### src/rtl/multi_timer.sv
// Multi-channel prescaled timer with byte-lane register bus.
// Each channel counts prescaler ticks up to LIMIT and flags STATUS on match.
module multi_timer #(
   parameter int NUM_CH = 4,
   parameter int WIDTH  = 32,
   parameter int PRE_W  = 8
) (
   input  logic        clk,
   input  logic        reset,
   input  logic        select,
   input  logic [3:0]  wr,
   input  logic        rd,
   input  logic [5:0]  addr,
   input  logic [31:0] data_in,
   output logic [31:0] data_out,
   output logic        interrupt
);

   localparam logic [5:0] STATUS_ADDR = 6'd32;
   localparam logic [5:0] IRQEN_ADDR  = 6'd33;

   logic [NUM_CH-1:0] en_q, en_d;
   logic [NUM_CH-1:0] per_q, per_d;
   logic [NUM_CH-1:0] status_q, status_d;
   logic [NUM_CH-1:0] irqen_q, irqen_d;
   logic [NUM_CH-1:0] tick, match, w1c;

   logic [PRE_W-1:0] pre_q [NUM_CH];
   logic [PRE_W-1:0] pre_d [NUM_CH];
   logic [PRE_W-1:0] psc_q [NUM_CH];
   logic [PRE_W-1:0] psc_d [NUM_CH];
   logic [WIDTH-1:0] limit_q [NUM_CH];
   logic [WIDTH-1:0] limit_d [NUM_CH];
   logic [WIDTH-1:0] count_q [NUM_CH];
   logic [WIDTH-1:0] count_d [NUM_CH];

   logic        wr_any;
   logic [31:0] lane;
   logic [31:0] rdata;

   function automatic logic [31:0] merge(
      input logic [31:0] old,
      input logic [31:0] nw,
      input logic [31:0] m
   );
      return (old & ~m) | (nw & m);
   endfunction

   function automatic logic [31:0] zext(input logic [WIDTH-1:0] v);
      logic [31:0] w;
      w = '0;
      w[WIDTH-1:0] = v;
      return w;
   endfunction

   function automatic logic [31:0] ctrl_word(
      input logic             en,
      input logic             per,
      input logic [PRE_W-1:0] pre
   );
      logic [31:0] w;
      w = '0;
      w[0] = en;
      w[1] = per;
      w[PRE_W+7:8] = pre;
      return w;
   endfunction

   assign wr_any = select && (wr != 4'b0000);
   assign lane   = {{8{wr[3]}}, {8{wr[2]}}, {8{wr[1]}}, {8{wr[0]}}};

   always_comb begin
      logic [31:0] cw;
      logic [31:0] tw;
      cw       = '0;
      tw       = '0;
      en_d     = en_q;
      per_d    = per_q;
      irqen_d  = irqen_q;
      tick     = '0;
      match    = '0;
      w1c      = '0;
      for (int c = 0; c < NUM_CH; c++) begin
         pre_d[c]   = pre_q[c];
         psc_d[c]   = psc_q[c];
         limit_d[c] = limit_q[c];
         count_d[c] = count_q[c];

         tick[c]  = en_q[c] && (psc_q[c] == pre_q[c]);
         match[c] = tick[c] && (count_q[c] == limit_q[c]);

         if (en_q[c])
            psc_d[c] = tick[c] ? '0 : psc_q[c] + 1'b1;
         // LIMIT below COUNT simply wraps through all ones without a match
         if (tick[c])
            count_d[c] = match[c] ? '0 : count_q[c] + 1'b1;
         if (match[c] && !per_q[c])
            en_d[c] = 1'b0;

         if (wr_any && addr == 6'(4 * c)) begin
            cw = merge(ctrl_word(en_q[c], per_q[c], pre_q[c]),
                       data_in, lane);
            en_d[c]  = cw[0];
            per_d[c] = cw[1];
            pre_d[c] = cw[PRE_W+7:8];
            if (cw[2]) begin
               psc_d[c]   = '0;
               count_d[c] = '0;
            end
         end

         if (wr_any && addr == 6'(4 * c + 1)) begin
            tw = merge(zext(limit_q[c]), data_in, lane);
            limit_d[c] = tw[WIDTH-1:0];
         end

         if (wr_any && addr == 6'(4 * c + 2)) begin
            tw = merge(zext(count_q[c]), data_in, lane);
            count_d[c] = tw[WIDTH-1:0];
         end
      end

      if (wr_any && addr == STATUS_ADDR)
         w1c = data_in[NUM_CH-1:0] & {NUM_CH{wr[0]}};
      // a match in the clear cycle wins
      status_d = (status_q & ~w1c) | match;

      if (wr_any && addr == IRQEN_ADDR && wr[0])
         irqen_d = data_in[NUM_CH-1:0];
   end

   always_comb begin
      rdata = '0;
      for (int c = 0; c < NUM_CH; c++) begin
         if (addr == 6'(4 * c))
            rdata = ctrl_word(en_q[c], per_q[c], pre_q[c]);
         if (addr == 6'(4 * c + 1))
            rdata = zext(limit_q[c]);
         if (addr == 6'(4 * c + 2))
            rdata = zext(count_q[c]);
      end
      if (addr == STATUS_ADDR)
         rdata[NUM_CH-1:0] = status_q;
      if (addr == IRQEN_ADDR)
         rdata[NUM_CH-1:0] = irqen_q;
   end

   always_ff @(posedge clk or negedge reset) begin
      if (!reset) begin
         en_q     <= '0;
         per_q    <= '0;
         status_q <= '0;
         irqen_q  <= '0;
         data_out <= '0;
         for (int c = 0; c < NUM_CH; c++) begin
            pre_q[c]   <= '0;
            psc_q[c]   <= '0;
            limit_q[c] <= '1;
            count_q[c] <= '0;
         end
      end else begin
         en_q     <= en_d;
         per_q    <= per_d;
         status_q <= status_d;
         irqen_q  <= irqen_d;
         if (select && rd)
            data_out <= rdata;
         for (int c = 0; c < NUM_CH; c++) begin
            pre_q[c]   <= pre_d[c];
            psc_q[c]   <= psc_d[c];
            limit_q[c] <= limit_d[c];
            count_q[c] <= count_d[c];
         end
      end
   end

   assign interrupt = |(status_q & irqen_q);

endmodule

### config.mk
export PLATFORM = asap7
export DESIGN_NAME = multi_timer
export DESIGN_NICKNAME = d
export VERILOG_FILES = /design/src/rtl/multi_timer.sv
export SDC_FILE = /design/constraint.sdc
export NUM_CORES = 1
export LEC_CHECK = 0
export BUFFER_PORTS_ARGS = -buffer_cell BUFx3_ASAP7_75t_R
export CAP_MARGIN = 20
export CELL_PAD_IN_SITES_DETAIL_PLACEMENT = 2
export CELL_PAD_IN_SITES_GLOBAL_PLACEMENT = 2
export CORE_MARGIN = 0.5
export CORE_UTILIZATION = 25
export CORNER = BC
export DETAILED_ROUTE_END_ITERATION = 7
export PLACE_DENSITY_LB_ADDON = 0.1
export SYNTH_ARGS = -nofsm -noshare
export SYNTH_HDL_FRONTEND = slang
export SYNTH_SLANG_ARGS = --single-unit
### constraint.sdc
# times in ps, capacitances in fF
create_clock -name clk -period 490 [get_ports clk]
set_input_delay 98 -clock clk [delete_from_list [all_inputs] [get_ports clk]]
set_output_delay 98 -clock clk [all_outputs]
set_load 2 [all_outputs]
# Yosys cells after proc, flatten, opt, wreduce, memory -nomap -nowiden
# Index checks and enable logic that the tools add are counted.
[totals]
regBits = 368
elab_cells = 186
inputBits = 46
output_inout_bits = 33
[classes]
n_mux = 59
reduce_logical = 40
n_eq_ne = 21
addsub = 8
bitwise_logic = 31
[op_table]
columns = ["op", "count"]
rows = [
  ["two-way mux 32 bit", 31],
  ["AND 32 bit", 9],
  ["bitwise OR 32 bit", 8],
  ["adder 32 x 1 -> 32 bit, second input constant", 4],
  ["equality test 32 bit", 4],
  ["two-way mux 8 bit", 16],
  ["AND 16 bit", 4],
  ["bitwise OR 16 bit", 4],
  ["equality test 6 x 4 -> 1 bit, second input constant", 6],
  ["adder 8 x 1 -> 8 bit, second input constant", 4],
  ["equality test 8 bit", 4],
  ["inverter 32 bit", 1],
  ["logical AND 1 bit", 29],
  ["equality test 6 x 3 -> 1 bit, second input constant", 3],
  ["two-way mux 16 bit", 1],
  ["AND 4 bit", 3],
  ["equality test 6 bit, second input constant", 2],
  ["two-way mux 4 bit", 3],
  ["two-way mux 1 bit", 8],
  ["nonzero test 2 bit", 4],
  ["equality test 6 x 1 -> 1 bit, second input constant", 1],
  ["equality test 6 x 2 -> 1 bit, second input constant", 1],
  ["logical NOT 6 bit", 1],
  ["logical NOT 1 bit", 4],
  ["4 further kinds", 4],
]

# Longest topological paths before layout
# Gate-level depths: netlist of run 1.
[depth]
depth_word = 15
ltp_mapped = 11
ltp_nobuf = 7

# Worst setup path before layout of run 1
# No wires, ideal clock.
[synth_timing]
kind = "input -> register"
from = "input port addr[4]"
to = "register limit_q[61] (netlist bit)"
slack_ps = 159.0
path_buffers = 5
setup_time_ps = 14.7
t_required_ps = 475.3
arrival_time_ps = 316.3
cell_stages = 11
path_cell_list = "OR2x2 -> BUFx2 -> OR4x1 -> BUFx2 -> OR2x2 -> BUFx2 -> OR3x1 -> BUFx2 -> BUFx2 -> NAND2x1 -> OA21x2"
[synth_via]
elab_chain_cells = 2
[synth_rtl]
columns = ["element", "line", "text"]
rows = [
  ["start, declared", "13", "input logic [5:0] addr,"],
  ["equality test 6 x 4 -> 1 bit", "112", "if (wr_any && addr == 6'(4 * c + 1)) begin"],
  ["logical AND 1 bit", "112", ""],
  ["end signal, assigned by index", "171", "limit_q[c] <= limit_d[c];"],
  ["end, declared", "32", "logic [WIDTH-1:0] limit_q [NUM_CH];"],
]
# Every way passes these cells.
# A chain may end at the register's enable or synchronous reset.

==> results of run 1 <==
==> path summary, 6_finish.rpt <==
path,start,end,slack [ps],cells past startpoint
max,count_q[35],count_q[62],119,7
min,reset,count_q[93],21,1
max reg2reg,count_q[35],count_q[62],119,7
min reg2reg,data_out[31],data_out[31],39,1
max in group asynchronous,reset,limit_q[111],298,3
min in group clk,data_in[7],limit_q[103],39,2
==> final cells by class <==
cell class / count / share of cell area (%)
timing repair buffer: 122 / 2.96
tie: 368 / 4.26
tap: 343 / 2.64
clock inverter: 14 / 0.335
sequential: 368 / 36.9
inverter: 159 / 1.84
multi-input combinational: 1677 / 48.7
clock buffer: 32 / 2.35
==> through the flow <==
stage          instances  instance area, um2
6_report            3083                 378
2_1_floorplan       2767                 362
3_3_place_gp        3036                 368
5_1_grt             3083                 378
4_1_cts             3082                 378
3_5_place_dp        3036                 368
==> critical path: stages, from the launching register on <==
cell	delay (ps)
DFFASRHQNx1	70
OR4x1	41
OR4x1	37
OR4x1	52
OR3x1	52
OR4x1	44
AO32x1	28
AO221x2	24
==> cells in the mapped netlist, types with 2 or more instances <==
master | number | area [um2]
DFFASRHQNx1 | 368 | 140
AO21x1 | 204 | 17.8
BUFx2 | 184 | 13.4
NAND2x1 | 168 | 14.7
INVx1 | 159 | 6.95
XOR2x2 | 150 | 24.1
OA21x2 | 128 | 13.1
NOR2x1 | 124 | 10.8
OR3x1 | 103 | 9.01
OAI21x1 | 100 | 11.7
OR4x1 | 85 | 8.68
AND2x2 | 76 | 6.65
AO32x1 | 66 | 7.70
AND3x1 | 61 | 5.34
OA22x2 | 53 | 7.73
OA222x2 | 49 | 8.57
OR2x2 | 47 | 4.11
AOI21x1 | 42 | 4.90
AND4x1 | 39 | 3.98
OA211x2 | 28 | 3.27
AO221x1 | 22 | 3.21
OR5x1 | 21 | 2.45
AO22x1 | 20 | 2.62
NOR3x1 | 19 | 3.05
XNOR2x2 | 17 | 2.73
OAI22x1 | 13 | 1.90
AOI22x1 | 10 | 1.46
OA33x2 | 9 | 1.31
AND5x1 | 5 | 0.583
BUFx4f | 4 | 0.467
BUFx6f | 4 | 0.583
OR3x2 | 4 | 0.408
AO33x2 | 3 | 0.437
BUFx3 | 3 | 0.262
AO222x2 | 2 | 0.350
OA31x2 | 2 | 0.437
==> metal layers <==
| metal | wire length [um] | GRT usage, % | share of wire, % |
|---|---|---|---|
| M4 | 643 | 1.47 | 4.7 |
| M6 | 0 | 0 | 0 |
| M7 | 4 | 0 | 0.029 |
| M3 | 7040 | 23.9 | 52 |
| M2 | 5680 | 26.1 | 42 |
| M5 | 270 | 1.42 | 2.0 |
==> power by group through the flow <==
stage | Clock (W) | Combinational, W | Sequential (W)
after CTS | 0.00103 | 0.000711 | 0.00131
final | 0.00102 | 0.000712 | 0.00131
after detailed placement | 0 | 0.000708 | 0.00133
after floorplan | 0 | 0.000588 | 0.00124
after global routing | 0.00107 | 0.000741 | 0.00132
after global placement | 0 | 0.000702 | 0.00133
==> cells by family after synthesis <==
| family | share of synthesized area (%) |
|---|---|
| XOR/XNOR | 7.75 |
| buffers and inverters | 6.28 |
| other | 0.0127 |
| AO/OA/AOI/OAI | 25.3 |
| flip-flops | 40.4 |
| AND/OR/NAND/NOR | 20.3 |
==> sequential cells by signal, summed over array words and instances (netlist names) <==
| signal | count |
|---|---|
| count_q | 128 |
| limit_q | 128 |
| data_out | 32 |
| pre_q | 32 |
| psc_q | 32 |
| en_q | 4 |
| irqen_q | 4 |
| per_q | 4 |
| status_q | 4 |
==> impl_metrics.yaml, run 1 <==
outcome:
  status: "complete, no violations"
sta:
  fin_crit_sh_pct: 75.7
  rsz0062_at_grt: "false"
  drv_slew: 0
  fin_setup_tns_ps: 0
  worst_hold_slack_ps: 20.7
  tightest_slew_ps: 198
  maxSlewHeadroom_pct: 38.2
  setup_slack_ps: 119
  finalHoldViolCount: 0
  fin_crit_ps: 371
  fmax_mhz: 2690
  clock_skew_ps: 11.3
  setup_viol: 0
yosys:
  synth_flop_cell: "DFFASRHQNx1"
  synthArstFlopShare_pct: 100
  avgSynthCellArea_um2: 0.144
  ys_seq_area_share_pct: 40.4
  synth_warnings: 1
  syn-instance-count: 2400
  synth_cell_type_count: 44
  synth-seq-cells: 368
  syn_area_um2: 346
power_and_ir_drop:
  clkPwrFrac_pct: 33.5
  total_leakage_power_nw: 207
  switching_share_pct: 34.2
  p_comb_share_pct: 23.5
  p_total_w: 0.00304
  ir_drop_mv: 3.74
  intPower_w: 0.00200
  seqPwrFrac_pct: 43.1
  power_switching_w: 0.00104
  powerDensity_mw_per_mm2: 8030
setup_path:
  worstSetupPathType: "reg2reg"
  arrival_ps: 440
  cp.required_ps: 558
  end_kind: "register"
  cp-start-kind: "register"
  crit_fanout: 10
clock_tree:
  clk_latency_ps: 81
  root_buffer: "BUFx8"
  postCtsSetupBuffers: 0
  cts_tree: "built"
  cts_resized: 0
  holdBufCountCts: 0
  cts_buffers: 25
  clk_pin_slew_ps: 15
  clkSinkCount: 368
  ctsHtreeMaxLevel: 1
  cts_buffer_depth: 3
placement:
  finalWeightedCongestion: 0.596
  portBuffers: 78
  dpl_worst_slack_ps: 88.7
  hpwl_mm: 10.3
layout:
  final_cell_mix: "368 x DFFASRHQNx1, 368 x TIEHIx1, 204 x AO21x1, 168 x NAND2x1, 159 x INVx1"
  drive_gt1_share_pct: 27.0
  synthToLayoutAreaGrowth_pct: 9.46
  fill_cells: 6915
  final-seq-area_um2: 140
  fin_util_pct: 27.6
  diodes: 0
  multiInputGateArea_um2: 184
  fin_nets: 2767
drt:
  vias_per_cell: 8.76
  avgRoutedWirePerCell_um: 4.43
  drcViolationCount: 0
  firstDrtPassIters: 4
  final_antenna_net_count: 0
  wirelength_mm: 13.6
  initialDrtViolationCount: 633
  via_count: 27020
flow_run:
  maxCapViolations: 0
floorplan:
  die_area_mm2: 0.00146
  core_mm2: 0.00137
  ios: 79
  chipHeight_um: 38.2
  num_rows: 137
  start_util_pct: 25.2
  die_x_um: 38.2
min_path:
  hold_path_class: "in2async"
grt:
  grt_pass1_vias: 23624
  grt_pass1_wl_mm: 18.4
  overflow: 0
  grt_start_max_net_pins: 90
  track_usage_pct: 10.9
(Power assumes the default switching activity.)
==> inputs of run 2 (changes only) <==
--- a/config.mk
+++ b/config.mk
@@ -5,6 +5,7 @@
 export SDC_FILE = /design/constraint.sdc
 export NUM_CORES = 1
 export LEC_CHECK = 0
+export ABC_AREA = 1
 export BUFFER_PORTS_ARGS = -buffer_cell BUFx3_ASAP7_75t_R
 export CAP_MARGIN = 20
 export CELL_PAD_IN_SITES_DETAIL_PLACEMENT = 2
==> constraint.sdc (replaced) <==
# times in ps, capacitances in fF
create_clock -name clk -period 340 [get_ports clk]
set_input_delay 68 -clock clk [delete_from_list [all_inputs] [get_ports clk]]
set_output_delay 68 -clock clk [all_outputs]
set_load 2 [all_outputs]
==> run 2 against run 1 <==
Compared with the run above:
- fmax up 19%
- routed wire length is 14% higher
- core utilization rose by 0.45 points
- clock skew increased by 0.36 ps
- critical path depth rose by 3
- non-clock buffer count grew 85
- area after synthesis increased by 13%
- via count up 12%
- clock power up 47%
- sequential share of layout area is 4.8 points lower
- highest routed layer is now M5
==> impl_metrics.yaml, run 2 <==
yosys:
  synth_warnings: 1
  syn-instance-count: 2999
  yosysMostFrequentCell: "NOR2x1"
  synth_cell_type_count: 39
  synth_flop_cell: "DFFASRHQNx1"
  avgSynthCellArea_um2: 0.130
  synthTopCellsByArea: "DFFASRHQNx1 36%, NOR2x1 9.7%, NAND2x1 6.9%"
  syn_area_um2: 390
  ys_top_cells_by_count: "434 x NOR2x1, 368 x DFFASRHQNx1, 343 x INVx1, 308 x NAND2x1, 296 x AO21x1"
  synth_top_area_cell: "DFFASRHQNx1"
  synthArstFlopShare_pct: 100
  synth_top_area_share_pct: 35.8
  synth-seq-cells: 368
  ys_seq_area_share_pct: 35.8
clock_tree:
  cts_tree: "built"
  clk_latency_ps: 80
  root_buffer: "BUFx8"
  cts_resized: 0
  cts_buffer_depth: 3
  ctsHtreeMaxLevel: 1
  clkSinkCount: 368
  cts_buffers: 24
  clk_pin_slew_ps: 21
setup_path:
  worstSetupPathType: "reg2reg"
  crit_path_max_incr_delay_ps: 52
  crit_chain: "XOR2x2 > NOR2x1 > NAND2x1 > OR3x1 > NOR2x1 > NAND2x1 > INVx1 > NAND2x1 > OA21x2 > OAI22x1"
  rr_startpoint: "pre_q[15]"
  crit_slowest_cell: "DFFASRHQNx1"
  crit_start: "pre_q[15]"
  arrival_ps: 368
  crit_fanout: 8
  cp.required_ps: 397
  path_buf_inv: 1
  critPathTopFamily: "simple AND/OR/NAND/NOR gates"
  crit_top_cell: "NAND2x1"
  cp-start-kind: "register"
  end_kind: "register"
drt:
  initialDrtViolationCount: 491
  vias_per_cell: 7.90
  firstDrtPassIters: 6
  drcViolationCount: 0
  final_antenna_net_count: 0
  wirelength_mm: 15.6
  avgRoutedWirePerCell_um: 4.07
  via_count: 30234
layout:
  diodes: 0
  fin_cells: 3826
  fin_util_pct: 28.0
  fin_nets: 3488
  layout_commonest_cell: "NOR2x1"
  multiInputGateArea_um2: 224
  drive_gt1_share_pct: 20.6
  final_cell_mix: "434 x NOR2x1, 368 x DFFASRHQNx1, 368 x TIEHIx1, 342 x INVx1, 308 x NAND2x1"
  synthToLayoutAreaGrowth_pct: 11.6
  reg.largest.list: "count_q: 128 flops, limit_q: 128 flops"
  final-seq-area_um2: 140
  fill_cells: 8177
power_and_ir_drop:
  clkPwrFrac_pct: 27.2
  ir_drop_mv: 4.23
  power_switching_w: 0.00201
  switching_share_pct: 36.4
  powerDensity_mw_per_mm2: 12700
  total_leakage_power_nw: 248
  p_comb_share_pct: 33.0
  seqPwrFrac_pct: 39.7
  intPower_w: 0.00351
floorplan:
  core_mm2: 0.00155
  die_area_mm2: 0.00164
  start_util_pct: 25.1
  chipHeight_um: 40.5
  num_rows: 146
  ios: 79
  die_x_um: 40.5
placement:
  portBuffers: 78
  hpwl_mm: 12.3
  finalWeightedCongestion: 0.596
  dp_cells: 3779
sta:
  setup_viol: 0
  drv_slew: 0
  rsz0062_at_grt: "false"
  finalHoldViolCount: 0
  tightest_slew_ps: 221
  fin_crit_sh_pct: 91.5
  fmax_mhz: 3210
  fin_crit_ps: 311
  fin_setup_tns_ps: 0
  maxSlewHeadroom_pct: 30.8
  clock_skew_ps: 11.7
min_path:
  hold_path_class: "in2reg"
  min_from: "data_in[23]"
grt:
  grt_pass1_wl_mm: 21.1
  track_usage_pct: 11.1
  grt_pass1_vias: 27584
  overflow: 0
  grt_start_max_net_pins: 48
flow_run:
  maxCapViolations: 0
outcome:
  status: "complete, no violations"
run 2: changes by cell type after synthesis, sizes merged, moves of 61 or more:
cell	change
AND3	+104
AO21	+94
NAND2	+140
NOR2	+310
XNOR2	+79
OR3	-104
AOI22	+61
INV	+190
run 2: power groups by stage:
stage | Clock (W) | Sequential (W) | Combinational (W)
6_report | 0.00150 | 0.00219 | 0.00182
4_1_cts | 0.00153 | 0.00220 | 0.00183
2_1_floorplan | 0 | 0.00208 | 0.00159
5_1_grt | 0.00158 | 0.00222 | 0.00190
3_3_place_gp | 0 | 0.00223 | 0.00180
3_5_place_dp | 0 | 0.00223 | 0.00182
run 2: worst reg2reg max path: cells and delay by family, from the launching register on:
family	cells	stage delay, ps
AOI/OAI and AO/OA	2	34
xor gates and xnor gates	1	26
buffers and inverters	1	28
DFF	1	52
and+or+nand+nor	6	151
run 2: per-layer routing:
metal  global-route usage, %  wire length (um)
M7                         0                 0
M2                      25.9              6470
M4                      1.15               575
M6                         0                 0
M5                      1.32               291
M3                      24.9              8210
run 2: cell type report:
type	instances	share of cell area, %
Inverter	349	3.56
Clock inverter	7	0.191
Clock buffer	37	2.24
Tie cell	368	3.70
Sequential cell	368	32.0
Timing Repair Buffer	207	4.46
Multi-Input combinational cell	2124	51.4
Tap cell	366	2.45
run 2: logic make-up (layout without fill, tap and decap cells):
logic type | Yosys count | count (layout) | synth area share (%)
xor gates and xnor gates | 204 | 204 | 8.38
and+or+nand+nor | 1188 | 1188 | 28.2
AOI/OAI and AO/OA | 732 | 732 | 20.7
other | 1 | 368 | 0.0112
DFF | 368 | 368 | 35.8
buffers and inverters | 506 | 600 | 6.95
run 2: repair_timing:
action	in CTS	in global routing
endpoints found under the hold margin	12	0
hold buffers	3	0
endpoints found under the setup margin	0	0
setup buffers	0	0
run 2: through the flow:
stage	hold slack, ps	setup WS [ps]	area (um2)	power (W)
2_1_floorplan	38.3	16.6	406	0.00367
3_3_place_gp	39.6	19.9	424	0.00403
3_5_place_dp	39.9	15.2	424	0.00406
4_1_cts	2.24	36.5	435	0.00556
5_1_grt	2.71	26.2	435	0.00570
6_report	7.00	28.9	435	0.00552
run 2: path summary, 6_finish.rpt:
| path | endpoint | slack [ps] | cells past startpoint |
|---|---|---|---|
| max | count_q[48] | 29 | 10 |
| min | limit_q[23] | 7 | 2 |
| max reg2reg | count_q[48] | 29 | 10 |
| min reg2reg | data_out[26] | 40 | 1 |
| max in group asynchronous | limit_q[82] | 152 | 4 |
| min in group asynchronous | count_q[29] | 20 | 3 |
==> inputs of run 3 (changes only) <==
--- a/config.mk
+++ b/config.mk
@@ -13,6 +13,7 @@
 export CORE_MARGIN = 0.5
 export CORE_UTILIZATION = 25
 export CORNER = BC
+export CTS_BUF_LIST = BUFx16f_ASAP7_75t_R
 export DETAILED_ROUTE_END_ITERATION = 7
 export PLACE_DENSITY_LB_ADDON = 0.1
 export SYNTH_ARGS = -nofsm -noshare
==> run 3 against run 2 <==
Compared with the run above:
- worst hold slack better by 13 ps
- routed wire length about the same
- die area stayed put
- non-clock buffer count down 2
- largest cell class unchanged
- critical path depth is the same
- flip-flop and latch count unchanged
- sequential power is essentially flat
==> impl_metrics.yaml, run 3 (same netlist as run 2, synthesis figures left out) <==
outcome:
  status: "complete, no violations"
grt:
  grt_pass1_wl_mm: 21.1
  overflow: 0
  grt_pass1_vias: 27571
  track_usage_pct: 11.1
  grt_start_max_net_pins: 48
sta:
  rsz0062_at_grt: "false"
  clock_skew_ps: 8.70
  setup_viol: 0
  finalHoldViolCount: 0
  fmax_mhz: 3220
  fin_crit_sh_pct: 91.2
  fin_crit_ps: 310
  drv_slew: 0
  fin_setup_tns_ps: 0
  maxSlewHeadroom_pct: 28.4
  tightest_slew_ps: 229
  worst_hold_slack_ps: 19.7
drt:
  final_antenna_net_count: 0
  drcViolationCount: 0
  wirelength_mm: 15.6
  via_count: 30298
  m2_length_mm: 6.46
  wl_m4_um: 597
  avgRoutedWirePerCell_um: 4.07
  vias_per_cell: 7.92
  firstDrtPassIters: 6
  wl_m3_mm: 8.22
  initialDrtViolationCount: 498
setup_path:
  arrival_ps: 356
  crit_chain: "XOR2x2 > NOR2x1 > NAND2x1 > OR3x1 > NOR2x1 > NAND2x1 > INVx1 > NAND2x1 > OA21x2 > OAI22x1"
  reg2reg_to: "count_q[48]"
  r2r_slack_ps: 30
  crit_slowest_cell: "DFFASRHQNx1"
  end_kind: "register"
  worstSetupPathType: "reg2reg"
  reg2regPathDepth: 10
  crit_path_max_incr_delay_ps: 52
  cp.required_ps: 386
  crit_top_cell: "NAND2x1"
  crit_fanout: 8
  rr_startpoint: "pre_q[15]"
  cp-start-kind: "register"
power_and_ir_drop:
  ir_drop_mv: 5.01
  total_leakage_power_nw: 247
  powerDensity_mw_per_mm2: 12400
clock_tree:
  holdBufCountCts: 1
  ctsHtreeMaxLevel: 1
  cts_resized: 0
  clkSinkCount: 368
  postCtsSetupBuffers: 0
  cts_buffer_depth: 3
  root_buffer: "BUFx16f"
  cts_tree: "built"
  cts_buffers: 24
  clk_pin_slew_ps: 20
  clk_latency_ps: 68
placement:
  hpwl_mm: 12.3
  portBuffers: 78
  dp_cells: 3779
  finalWeightedCongestion: 0.596
  placed_cell_area_um2: 424
min_path:
  min_from: "data_in[23]"
  hold_end: "limit_q[23]"
  whs_path_depth: 2
  hold_path_class: "in2reg"
layout:
  final_cell_mix: "434 x NOR2x1, 368 x DFFASRHQNx1, 368 x TIEHIx1, 344 x INVx1, 308 x NAND2x1"
  drive_gt1_share_pct: 20.5
  final_area_um2: 434
  fin_nets: 3486
  synthToLayoutAreaGrowth_pct: 11.2
  fin_cells: 3824
  diodes: 0
  reg.largest.list: "count_q: 128 flops, limit_q: 128 flops"
  layout_commonest_cell: "NOR2x1"
floorplan:
  start_util_pct: 25.1
  num_rows: 146
  die_x_um: 40.5
  die_area_mm2: 0.00164
  core_mm2: 0.00155
  chipHeight_um: 40.5
  ios: 79
flow_run:
  maxCapViolations: 0
## run 3: cell types whose count changed in the layout (fill, tap and decap cells not counted), sizes merged
cell	change
BUF	-14
INV	+12
## run 3: per-stage QoR
stage	utilization (%)	total power, W	setup WS (ps)
after detailed placement	27.3	0.00406	15.2
after global placement	27.3	0.00403	19.9
final	27.9	0.00540	29.8
after floorplan	-	0.00367	16.6
after CTS	27.9	0.00545	35.6
after global routing	27.9	0.00559	23.4
## run 3: how the worst max path moves through the flow
stage                         start     endpoint  slack (ps)  depth (start not counted)
final                     pre_q[15]  count_q[48]          30                         10
after global routing      pre_q[15]  count_q[48]          23                         10
after CTS                 pre_q[15]  count_q[48]          36                         10
after detailed placement    addr[5]  count_q[56]          15                         13
after global placement      addr[5]  count_q[56]          20                         13
after floorplan               wr[1]  count_q[79]          17                         13
## run 3: power breakdown
part	total (W)	internal (W)	switching, W
clock network	0.00139	0.000695	0.000692
logic	0.00182	0.000935	0.000886
registers	0.00219	0.00176	0.000438
total	0.00540	0.00339	0.00202
## run 3: cell type report
class | count | area [um2]
clock inverter | 19 | 1.50
multi-input combinational | 2124 | 224
timing repair buffer | 205 | 19.3
fill | 8187 | 1120
tap | 366 | 10.7
tie | 368 | 16.1
sequential | 368 | 140
clock buffer | 25 | 8.02
inverter | 349 | 15.5
## run 3: critical path: cells and delay by family (launching register included)
kind | cells | cell delay, ps
buffers and inverters | 1 | 26
AND/OR/NAND/NOR | 6 | 142
AO/OA/AOI/OAI | 2 | 32
XOR/XNOR | 1 | 26
flip-flops | 1 | 52
## run 3: layer usage
metal	track usage (%)	share of wire, %	up-vias
M7	0	0	-
M4	1.15	3.8	134
M6	0	0	0
M3	24.9	53	1127
M2	25.9	42	18648
M1	-	-	10389
M5	1.32	1.8	0
